[src/rtl/bp_pkg.sv]
// Shared types for the breakpoint unit: channel compare modes, FSM encoding
// and the lowest-set-bit helper used to report the winning channel.
package bp_pkg;

    typedef enum logic [1:0] {
        BP_OFF = 2'b00,
        BP_PC  = 2'b01,
        BP_DRD = 2'b10,
        BP_DWR = 2'b11
    } bp_mode_e;

    typedef enum logic [1:0] {
        ST_RUN  = 2'd0,
        ST_HALT = 2'd1,
        ST_STEP = 2'd2
    } bp_state_e;

    // Callers zero-extend their hit vector to 16 bits; an empty vector reports 0.
    function automatic logic [3:0] lowest_index(input logic [15:0] vec);
        logic [3:0] idx;
        idx = 4'd0;
        for (int i = 15; i >= 0; i--) begin
            if (vec[i]) begin
                idx = 4'(i);
            end
        end
        return idx;
    endfunction

endpackage

[src/rtl/bp_channel.sv]
// One breakpoint/watchpoint channel: holds its configuration, performs the
// masked address compare and runs the skip counter that gates firing.
module bp_channel
    import bp_pkg::*;
#(
    parameter int ADDR_W = 64,
    parameter int CNT_W  = 8
) (
    input  logic              clk,
    input  logic              rst,
    input  logic              ev_valid,
    input  logic [ADDR_W-1:0] pc,
    input  logic [ADDR_W-1:0] daddr,
    input  logic              rd_en,
    input  logic              wr_en,
    input  logic              cfg_we,
    input  logic [1:0]        cfg_mode,
    input  logic [ADDR_W-1:0] cfg_addr,
    input  logic [ADDR_W-1:0] cfg_mask,
    input  logic [CNT_W-1:0]  cfg_count,
    output logic              fire
);

    bp_mode_e          mode_q, mode_d;
    logic [ADDR_W-1:0] addr_q, addr_d;
    logic [ADDR_W-1:0] mask_q, mask_d;
    logic [CNT_W-1:0]  count_q, count_d;
    logic [CNT_W-1:0]  cnt_q, cnt_d;
    logic [ADDR_W-1:0] sel;
    logic              qual;
    logic              match;

    always_comb begin
        sel   = (mode_q == BP_PC) ? pc : daddr;
        case (mode_q)
            BP_PC:   qual = 1'b1;
            BP_DRD:  qual = rd_en;
            BP_DWR:  qual = wr_en;
            default: qual = 1'b0;
        endcase
        match = ev_valid && qual && (((sel ^ addr_q) & mask_q) == '0);
        fire  = match && (cnt_q == '0);

        mode_d  = mode_q;
        addr_d  = addr_q;
        mask_d  = mask_q;
        count_d = count_q;
        cnt_d   = cnt_q;
        // The compare above always sees the old config; a write only lands at the edge.
        if (cfg_we) begin
            mode_d  = bp_mode_e'(cfg_mode);
            addr_d  = cfg_addr;
            mask_d  = cfg_mask;
            count_d = cfg_count;
            cnt_d   = cfg_count;
        end else if (match) begin
            cnt_d = fire ? count_q : cnt_q - CNT_W'(1);
        end
    end

    always_ff @(posedge clk) begin
        if (rst) begin
            mode_q  <= BP_OFF;
            addr_q  <= '0;
            mask_q  <= '0;
            count_q <= '0;
            cnt_q   <= '0;
        end else begin
            mode_q  <= mode_d;
            addr_q  <= addr_d;
            mask_q  <= mask_d;
            count_q <= count_d;
            cnt_q   <= cnt_d;
        end
    end

endmodule

[src/rtl/breakpoint_unit.sv]
// Multi-channel breakpoint unit: N_BP comparator channels, halt/step FSM and
// registered halt reporting. Define BP_TRACE_EN to add an 8-entry PC trace buffer.
module breakpoint_unit
    import bp_pkg::*;
#(
    parameter int N_BP   = 4,
    parameter int ADDR_W = 64,
    parameter int CNT_W  = 8
) (
    input  logic              iCLK,
    input  logic              iRST,
    input  logic              iEvValid,
    input  logic [ADDR_W-1:0] iPC,
    input  logic [ADDR_W-1:0] iDAddress,
    input  logic              iDReadEn,
    input  logic              iDWriteEn,
    input  logic              iCfgWe,
    input  logic [3:0]        iCfgIdx,
    input  logic [1:0]        iCfgMode,
    input  logic [ADDR_W-1:0] iCfgAddr,
    input  logic [ADDR_W-1:0] iCfgMask,
    input  logic [CNT_W-1:0]  iCfgCount,
    input  logic              iResume,
    input  logic              iStep,
    output logic              oBreak,
    output logic [N_BP-1:0]   oHitVec,
    output logic [3:0]        oHitIdx,
    output logic              oStepHalt,
    output logic [ADDR_W-1:0] oHaltPC,
    output logic [1:0]        oState
`ifdef BP_TRACE_EN
    ,
    input  logic [2:0]        iTraceIdx,
    output logic [ADDR_W-1:0] oTracePC
`endif
);

    bp_state_e         state_q, state_d;
    logic              break_q, break_d;
    logic [N_BP-1:0]   hit_vec_q, hit_vec_d;
    logic [3:0]        hit_idx_q, hit_idx_d;
    logic              step_halt_q, step_halt_d;
    logic [ADDR_W-1:0] halt_pc_q, halt_pc_d;
    logic [N_BP-1:0]   fire_vec;
    logic              ev_live;

    // Events arriving while halted must not advance skip counters or the trace.
    assign ev_live = iEvValid && (state_q != ST_HALT);

    for (genvar g = 0; g < N_BP; g++) begin : g_ch
        bp_channel #(
            .ADDR_W (ADDR_W),
            .CNT_W  (CNT_W)
        ) u_ch (
            .clk       (iCLK),
            .rst       (iRST),
            .ev_valid  (ev_live),
            .pc        (iPC),
            .daddr     (iDAddress),
            .rd_en     (iDReadEn),
            .wr_en     (iDWriteEn),
            .cfg_we    (iCfgWe && (iCfgIdx == 4'(g))),
            .cfg_mode  (iCfgMode),
            .cfg_addr  (iCfgAddr),
            .cfg_mask  (iCfgMask),
            .cfg_count (iCfgCount),
            .fire      (fire_vec[g])
        );
    end

    always_comb begin
        state_d     = state_q;
        break_d     = break_q;
        hit_vec_d   = hit_vec_q;
        hit_idx_d   = hit_idx_q;
        step_halt_d = step_halt_q;
        halt_pc_d   = halt_pc_q;
        case (state_q)
            ST_RUN: begin
                if (ev_live && (|fire_vec)) begin
                    state_d     = ST_HALT;
                    break_d     = 1'b1;
                    hit_vec_d   = fire_vec;
                    hit_idx_d   = lowest_index(16'(fire_vec));
                    step_halt_d = 1'b0;
                    halt_pc_d   = iPC;
                end
            end
            ST_STEP: begin
                if (ev_live) begin
                    state_d     = ST_HALT;
                    break_d     = 1'b1;
                    hit_vec_d   = fire_vec;
                    hit_idx_d   = lowest_index(16'(fire_vec));
                    step_halt_d = 1'b1;
                    halt_pc_d   = iPC;
                end
            end
            ST_HALT: begin
                // Step takes priority when both release requests arrive together.
                if (iStep || iResume) begin
                    state_d     = iStep ? ST_STEP : ST_RUN;
                    break_d     = 1'b0;
                    hit_vec_d   = '0;
                    hit_idx_d   = 4'd0;
                    step_halt_d = 1'b0;
                end
            end
            default: begin
                state_d = ST_RUN;
                break_d = 1'b0;
            end
        endcase
    end

    always_ff @(posedge iCLK) begin
        if (iRST) begin
            state_q     <= ST_RUN;
            break_q     <= 1'b0;
            hit_vec_q   <= '0;
            hit_idx_q   <= 4'd0;
            step_halt_q <= 1'b0;
            halt_pc_q   <= '0;
        end else begin
            state_q     <= state_d;
            break_q     <= break_d;
            hit_vec_q   <= hit_vec_d;
            hit_idx_q   <= hit_idx_d;
            step_halt_q <= step_halt_d;
            halt_pc_q   <= halt_pc_d;
        end
    end

    assign oBreak    = break_q;
    assign oHitVec   = hit_vec_q;
    assign oHitIdx   = hit_idx_q;
    assign oStepHalt = step_halt_q;
    assign oHaltPC   = halt_pc_q;
    assign oState    = state_q;

`ifdef BP_TRACE_EN
    logic [ADDR_W-1:0] trace_q [8];
    logic [ADDR_W-1:0] trace_d [8];
    logic [2:0]        wptr_q, wptr_d;

    always_comb begin
        trace_d = trace_q;
        wptr_d  = wptr_q;
        if (ev_live) begin
            trace_d[wptr_q] = iPC;
            wptr_d          = wptr_q + 3'd1;
        end
    end

    always_ff @(posedge iCLK) begin
        if (iRST) begin
            for (int i = 0; i < 8; i++) begin
                trace_q[i] <= '0;
            end
            wptr_q <= 3'd0;
        end else begin
            trace_q <= trace_d;
            wptr_q  <= wptr_d;
        end
    end

    // wptr_q points at the next free slot, so index 0 is the slot just behind it.
    assign oTracePC = trace_q[wptr_q - 3'd1 - iTraceIdx];
`endif

endmodule

[config.mk]
export PLATFORM = ihp-sg13g2
export DESIGN_NAME = breakpoint_unit
export DESIGN_NICKNAME = d
export VERILOG_FILES = /design/src/rtl/bp_pkg.sv /design/src/rtl/bp_channel.sv /design/src/rtl/breakpoint_unit.sv
export SDC_FILE = /design/constraint.sdc
export NUM_CORES = 2
export LEC_CHECK = 0
export BUFFER_PORTS_ARGS = -buffer_cell sg13g2_buf_1
export CAP_MARGIN = 20
export CORE_ASPECT_RATIO = 0.7
export CORE_MARGIN = 25
export CORE_UTILIZATION = 60
export DETAILED_ROUTE_END_ITERATION = 8
export GPL_ROUTABILITY_DRIVEN = 0
export GPL_TIMING_DRIVEN = 0
export PLACE_DENSITY_LB_ADDON = 0.08
export SETUP_SLACK_MARGIN = 0.05
export SLEW_MARGIN = 10
export SYNTH_ARGS = -nofsm -noshare
export SYNTH_HDL_FRONTEND = slang
export SYNTH_HIERARCHICAL = 1
export SYNTH_SLANG_ARGS = --single-unit
[constraint.sdc]
create_clock -name iCLK -period 2.9 [get_ports iCLK]
set_clock_uncertainty 0.2 [all_clocks]
set_input_delay 0.29 -clock iCLK [delete_from_list [all_inputs] [get_ports iCLK]]
set_output_delay 0.29 -clock iCLK [all_outputs]
set_load 0.02 [all_outputs]
# --- After elaboration in Yosys (flattened, before gate mapping) ---
# Index checks and enable logic that the tools add are counted.
word_totals:
  ff_bits: 660
  latchBits: 0
  ramBits: 0
  mem_bits_ro: 0
  memories: 0
op_classes:
  n_addsub: 4
  mul: 0
  div_mod_pow: 0
  order_cmp: 0
  n_eq_ne: 21
  shifts: 0
  n_mux: 45
  bitwise: 8
  reduce_logical: 39
ops:
  columns: ["cell", "n"]
  rows:
  - ["$mux W64", 6]
  - ["$and A64 B64 Y64", 4]
  - ["$logic_not A64 Y1", 4]
  - ["$xor A64 B64 Y64", 4]
  - ["$pmux W64 S2", 1]
  - ["$mux W8", 12]
  - ["$logic_not A8 Y1", 4]
  - ["$mux W4", 8]
  - ["$sub A8 B1 Y8 const B", 4]
  - ["$pmux W4 S3", 2]
  - ["$eq A2 B2 Y1 const B", 9]
  - ["$logic_and A1 B1 Y1", 18]
  - ["$pmux W1 S3", 6]
  - ["$eq A2 B1 Y1 const B", 5]
  - ["$mux W2", 5]
  - ["$reduce_bool A2 Y1", 5]
  - ["$eq A4 B2 Y1 const B", 2]
  - ["$ne A2 B2 Y1 const B", 3]
  - ["$pmux W2 S3", 1]
  - ["$reduce_and A3 Y1", 2]
  - ["$eq A4 B1 Y1 const B", 1]
  - ["$logic_not A4 Y1", 1]
  - ["$mux W1", 4]
  - ["$reduce_and A4 Y1", 1]
  - ["5 further kinds", 5]

# --- Longest topological paths before layout ---
depth:
  word_depth: 13
  depth_mapped: 17

# --- By module ---
# Netlist, hierarchy kept.
modules_own_cells:
  columns: ["module", "instances", "cells_each", "area_per_inst_um2", "seq_area_each_um2"]
  rows:
  - ["bp_channel", 4, 893, 14603.2, 7152.4]
  - ["breakpoint_unit", 1, 341, 5938.5, 3576.2]

# --- Worst setup path after synthesis ---
# No wires, ideal clock.
synth_path:
  kind: "reg-to-reg"
  from: "reg g_ch[1].u_ch.mode_q[1]"
  to: "reg hit_idx_q[0], in the netlist oHitIdx[0]"
  arrival_ns: 2.061
  t_required_ns: 2.581
  path_slack_ns: 0.521
  path_stages_with_launch: 17
  n_path_buf: 4
  period_less_slack_ns: 2.379
  cell_sequence: "dfrbpq_1 nand2b_2 buf_8 buf_16 mux2_1 mux2_1 nor4_2 nand4_1 nor4_2 nand2_2 nor2_1 nor3_2 a21o_1 buf_8 buf_16 nor4_1 nand2b_1"
synth_between:
  elab_chain_len: 11
  word_cells_on_any_way: 20
  classes_between: "eq/ne (4); mux (7); bitwise (2); reduce/logical (7)"
synth_lines:
  columns: ["item", "line", "text"]
  rows:
  - ["from (decl)", "bp_channel.sv:24", "bp_mode_e mode_q, mode_d;"]
  - ["from (signal assigned)", "bp_channel.sv:69", "mode_q <= mode_d;"]
  - ["$eq A2 B1 Y1", "bp_channel.sv:34, bp_channel.sv:35", null]
  - ["$mux W64", "bp_channel.sv:34", "sel = (mode_q == BP_PC) ? pc : daddr;"]
  - ["$xor A64 B64 Y64", "bp_channel.sv:41", "match = ev_valid && qual && (((sel ^ addr_q) & mask_q) == '0);"]
  - ["$and A64 B64 Y64", "bp_channel.sv:41", null]
  - ["$logic_not A64 Y1", "bp_channel.sv:41", null]
  - ["$logic_and A1 B1 Y1 (*)", "bp_channel.sv:41", null]
  - ["$logic_and A1 B1 Y1 (*)", "bp_channel.sv:42", "fire = match && (cnt_q == '0);"]
  - ["named net fire_vec[1]", "breakpoint_unit.sv:44", "logic [N_BP-1:0] fire_vec;"]
  - ["$mux W4 / $reduce_or A4 Y1 (equally long branches)", "bp_pkg.sv:23, breakpoint_unit.sv:80", null]
  - ["$mux W4 / $logic_and A1 B1 Y1 (equally long branches)", "bp_pkg.sv:23, breakpoint_unit.sv:80", null]
  - ["$mux W4, or another cell as far along", "breakpoint_unit.sv:90", "if (ev_live) begin"]
  - ["$pmux W4 S3 / $reduce_and A4 Y1 (equally long branches)", null, null]
  - ["to (signal assigned)", "breakpoint_unit.sv:128", "hit_idx_q <= hit_idx_d;"]
  - ["to (decl)", "breakpoint_unit.sv:41", "logic [3:0] hit_idx_q, hit_idx_d;"]
# Mark *: on every way through the listed nets, which the timed path passes. The rest lies on a longest branch. The select of a mux whose other input is x is not followed.
# A chain may end at the register's enable or synchronous reset.

# --- Worst setup path after layout ---
layout_path:
  from: "reg g_ch[3].u_ch.mode_q[1]"
  to: "reg hit_idx_q[0], in the netlist oHitIdx[0]"
layout_between:
  elab_chain_len: 13
  word_cells_on_any_way: 22
  classes_between: "eq/ne (4); mux (9); bitwise (2); reduce/logical (7)"
layout_lines:
  columns: ["item", "line", "text"]
  rows:
  - ["from (decl)", "bp_channel.sv:24", null]
  - ["from (signal assigned)", "bp_channel.sv:69", null]
  - ["$eq A2 B1 Y1", "bp_channel.sv:34, bp_channel.sv:35", null]
  - ["$mux W64", "bp_channel.sv:34", null]
  - ["$xor A64 B64 Y64", "bp_channel.sv:41", null]
  - ["$and A64 B64 Y64", "bp_channel.sv:41", null]
  - ["$logic_not A64 Y1", "bp_channel.sv:41", null]
  - ["$logic_and A1 B1 Y1 (*)", "bp_channel.sv:41", null]
  - ["$logic_and A1 B1 Y1 (*)", "bp_channel.sv:42", null]
  - ["named net fire_vec[3]", "breakpoint_unit.sv:44", null]
  - ["$mux W2", "bp_pkg.sv:23", "if (vec[i]) begin"]
  - ["$mux W4 (3 in series)", "bp_pkg.sv:23", null]
  - ["$mux W4 (on tied branches)", "breakpoint_unit.sv:90, breakpoint_unit.sv:80", null]
  - ["$pmux W4 S3", "breakpoint_unit.sv:78", "case (state_q)"]
# Marked as above.

==> impl_metrics.toml <==
[cells_and_area]
fin_cells = 5585
final_common_cell = "nand2_1"
areaGrowthSynthToFinish_pct = 32.6
drive_gt1_share_pct = 8.53
fillCellCount = 4063
design_area_um2 = 85300
finalNetCount = 5843
fin_util_pct = 80.2
mostFrequentLayoutCells = "nand2_1, buf_1, tiehi"

[critical_path]
crit_chain = "nand2b_2, buf_8, buf_16, buf_4, buf_2, buf_2, mux2_1, xor2_1, a22oi_1, nand4_1, nor3_2, nand2_2, nor2_2, nor2_2, buf_1, a21o_1, buf_8, buf_16, buf_16, buf_1, nor4_2, nand2b_1"
critPathKind = "flip-flop to flip-flop"
critPathMaxStageDelay_ps = 300
crit_path_start_kind = "flip-flop"
crit_path_frequent_cell = "buf_16"
crit_arrival_ps = 3640
cp-end-kind = "flip-flop"
critPathMaxFanout = 8
required_ps = 2920
worst_path_max_delay_cell = "buf_2"
reg2reg_from = "g_ch[3].u_ch/mode_q[1]$_SDFFE_PP0P_"
r2r-end = "oHitIdx[0]$_SDFFE_PP0P_"
r2r_cells = 22
r2r_slack_ps = -720

[synth]
synth_top_cell_area_share_pct = 50.0
synth_top_area_cell = "dfrbpq_1"
synth_warnings = 7
synth-main-ff-cell = "dfrbpq_1"
synthCells = 3913
seq_area_frac_synth_pct = 50.0
syn_area_um2 = 64400
synthDistinctLibCells = 34
yosys-top-cells-area = "dfrbpq_1, nand2_1, mux2_1"
synth_area_per_cell_um2 = 16.4
ys_ff_latch = 657

[sta]
fmax_mhz = 276
rsz0062_at_grt = "yes"
layout_setup_ws_ps = -723
whs_ps = 66.6
fin_setup_tns_ps = -51960
hold_viol_final = 0
timing.final.crit_share_pct = 125
tightest_slew_ps = 523
drv_fanout = 2
period_minus_slack_ps = 3620
slew_violations = 0
slew_headroom_pct = 79.1
setup_viol = 97

[route]
post_drt_wl_per_cell_um = 44.8
totalWireLength_um = 250000
drt_iter0_drc = 4349
wl_metal3_um = 112000
ant_nets = 0
dr_total_vias = 37700
dr_wl_metal4_um = 30000
drc_errors = 0
via_per_inst = 6.75
drt_first_pass_iters = 9
metal2Wirelength_um = 95600

[clock_network]
cts.path.max_buffers = 3
numCtsBuffers = 100
cts_root_buf = "buf_16"
numClockSinks = 657
htreeDepth = 4
clkTransAtPathRegs_ps = 30
clk_latency_ps = 340
cts_tree = "built"

[placement]
hpwl_um = 193000
dp_cells = 5155
dpl-instance-area_um2 = 73400
portBuffers = 350
pre_cts_ws_ps = -2840

[worst_hold_path]
hold_end = "oHaltPC[1]$_SDFFE_PP0P_"
min-delay-path-class = "input pin to flip-flop"
whs_path_depth = 3
hp-start = "iPC[1]"

[floorplanning]
initial_utilization_pct = 60.5
chipWidth_um = 441
die_area_um2 = 143000
n_tap_cell = 0
core_area_um2 = 106000
die_y_um = 324
top_level_ports = 354
row_count = 72

[power_and_ir_drop]
power_leakage_nw = 1950
p_total_mw = 22.8
power.density_nw_per_um2 = 267
irDropWorstVdd_uv = 9150

[global_route]
grt_pass1_wl_um = 332000
antenna_found_initial = 1
grt_overflow = 0
grt_usage_pct = 21.7
grt_max_degree = 17
grt_pass1_vias = 34800

[status]
status = "complete, but fails checks"
violations = "max-fanout violations, negative setup slack"

[flow_run]
max_cap_violations = 0
## registers in the layout (all words and copies together) (netlist names)
name               flops
oStepHalt              1
g_ch.u_ch/mode_q       8
g_ch.u_ch/count_q     32
g_ch.u_ch/addr_q     256
oHitVec                4
oHaltPC               64
g_ch.u_ch/mask_q     256
oState                 2
g_ch.u_ch/cnt_q       32
oHitIdx                2
## cells in the mapped netlist (10+ instances only)
library cell and instances:
nand4_1 24, mux2_1 344, xor2_1 172, a221oi_1 12
nor4_2 24, and2_1 88, nor2_1 42, o21ai_1 49
or2_1 13, a22oi_1 97, nand2_1 1254, buf_8 20
dfrbpq_1 657, nand2b_1 19, buf_2 19, inv_1 32
buf_1 210, nand3_1 15, nor3_1 12, buf_16 10
a21oi_1 659, nor2b_1 94
## kinds of logic (layout without fill, tap and decap cells)
logic type	after synthesis	in the layout	share of synthesized area, %
xor gates and xnor gates	172	172	3.88
AOI/OAI and AO/OA	827	827	12.1
muxes	344	344	9.70
DFF	657	657	50.0
buffers and inverters	295	1307	4.44
other	6	666	0.0677
and+or+nand+nor	1612	1612	19.8
## worst max-delay path by stage
stage	from	to	slack (ps)	cells after the start
final	g_ch[3].u_ch/mode_q[1]$_SDFFE_PP0P_	oHitIdx[0]$_SDFFE_PP0P_	-720	22
after global routing	g_ch[3].u_ch/mode_q[1]$_SDFFE_PP0P_	oHaltPC[39]$_SDFFE_PP0P_	-660	21
after CTS	g_ch[2].u_ch/mode_q[1]$_SDFFE_PP0P_	oHaltPC[45]$_SDFFE_PP0P_	-550	21
after detailed placement	g_ch[2].u_ch/mode_q[1]$_SDFFE_PP0P_	oHaltPC[52]$_SDFFE_PP0P_	-2840	20
after global placement	g_ch[2].u_ch/mode_q[0]$_SDFFE_PP0P_	oHaltPC[34]$_SDFFE_PP0P_	-1110	16
after floorplan	g_ch[1].u_ch/mode_q[1]$_SDFFE_PP0P_	oHitIdx[0]$_SDFFE_PP0P_	520	16
## timing repair
| item | 4_1_cts | 5_1_grt |
|---|---|---|
| hold endpoints to repair | 578 | 1 |
| endpoints found under the setup margin | 104 | 103 |
| pin swaps | 89 | 79 |
| setup buffers | 120 | 47 |
| resized for setup | 273 | 122 |
| hold buffers | 192 | 1 |
## final cells by class
type                            count  area, µm²  share of cell area [%]
Clock inverter                      1       5.44                 0.00638
Tie cell                          659       4780                    5.60
Timing Repair Buffer              902      10200                    12.0
Sequential cell                   657      32200                    37.7
Clock buffer                      114       5170                    6.06
Inverter                           32        174                   0.204
Buffer                            258       2790                    3.27
Antenna cell                        7       38.1                  0.0447
Multi-Input combinational cell   2955      29900                    35.1
## per-layer routing
| layer | vias to the layer above | part of all wire (%) | GRT usage, % |
|---|---|---|---|
| Metal5 | - | 5.1 | 3.32 |
| Metal4 | 451 | 12 | 3.55 |
| Metal3 | 3324 | 45 | 36.3 |
| Metal2 | 17600 | 38 | 44.3 |
| Metal1 | 16400 | - | - |
## power breakdown
group | internal, mW | switching [mW] | total [mW]
sequential | 12.4 | 0.0548 | 12.5
combinational | 0.630 | 1.01 | 1.64
clock | 5.70 | 2.98 | 8.69
total | 18.8 | 4.05 | 22.8
## worst max-delay path, delay by kind of cell (launching register included)
family                 cells  cell delay, ps
AO/OA/AOI/OAI              2             270
XOR/XNOR                   1             170
buffers and inverters     10            1220
flip-flops                 1             190
multiplexers               1             230
AND/OR/NAND/NOR            8            1190
Power figures use the tool's default switching activity.
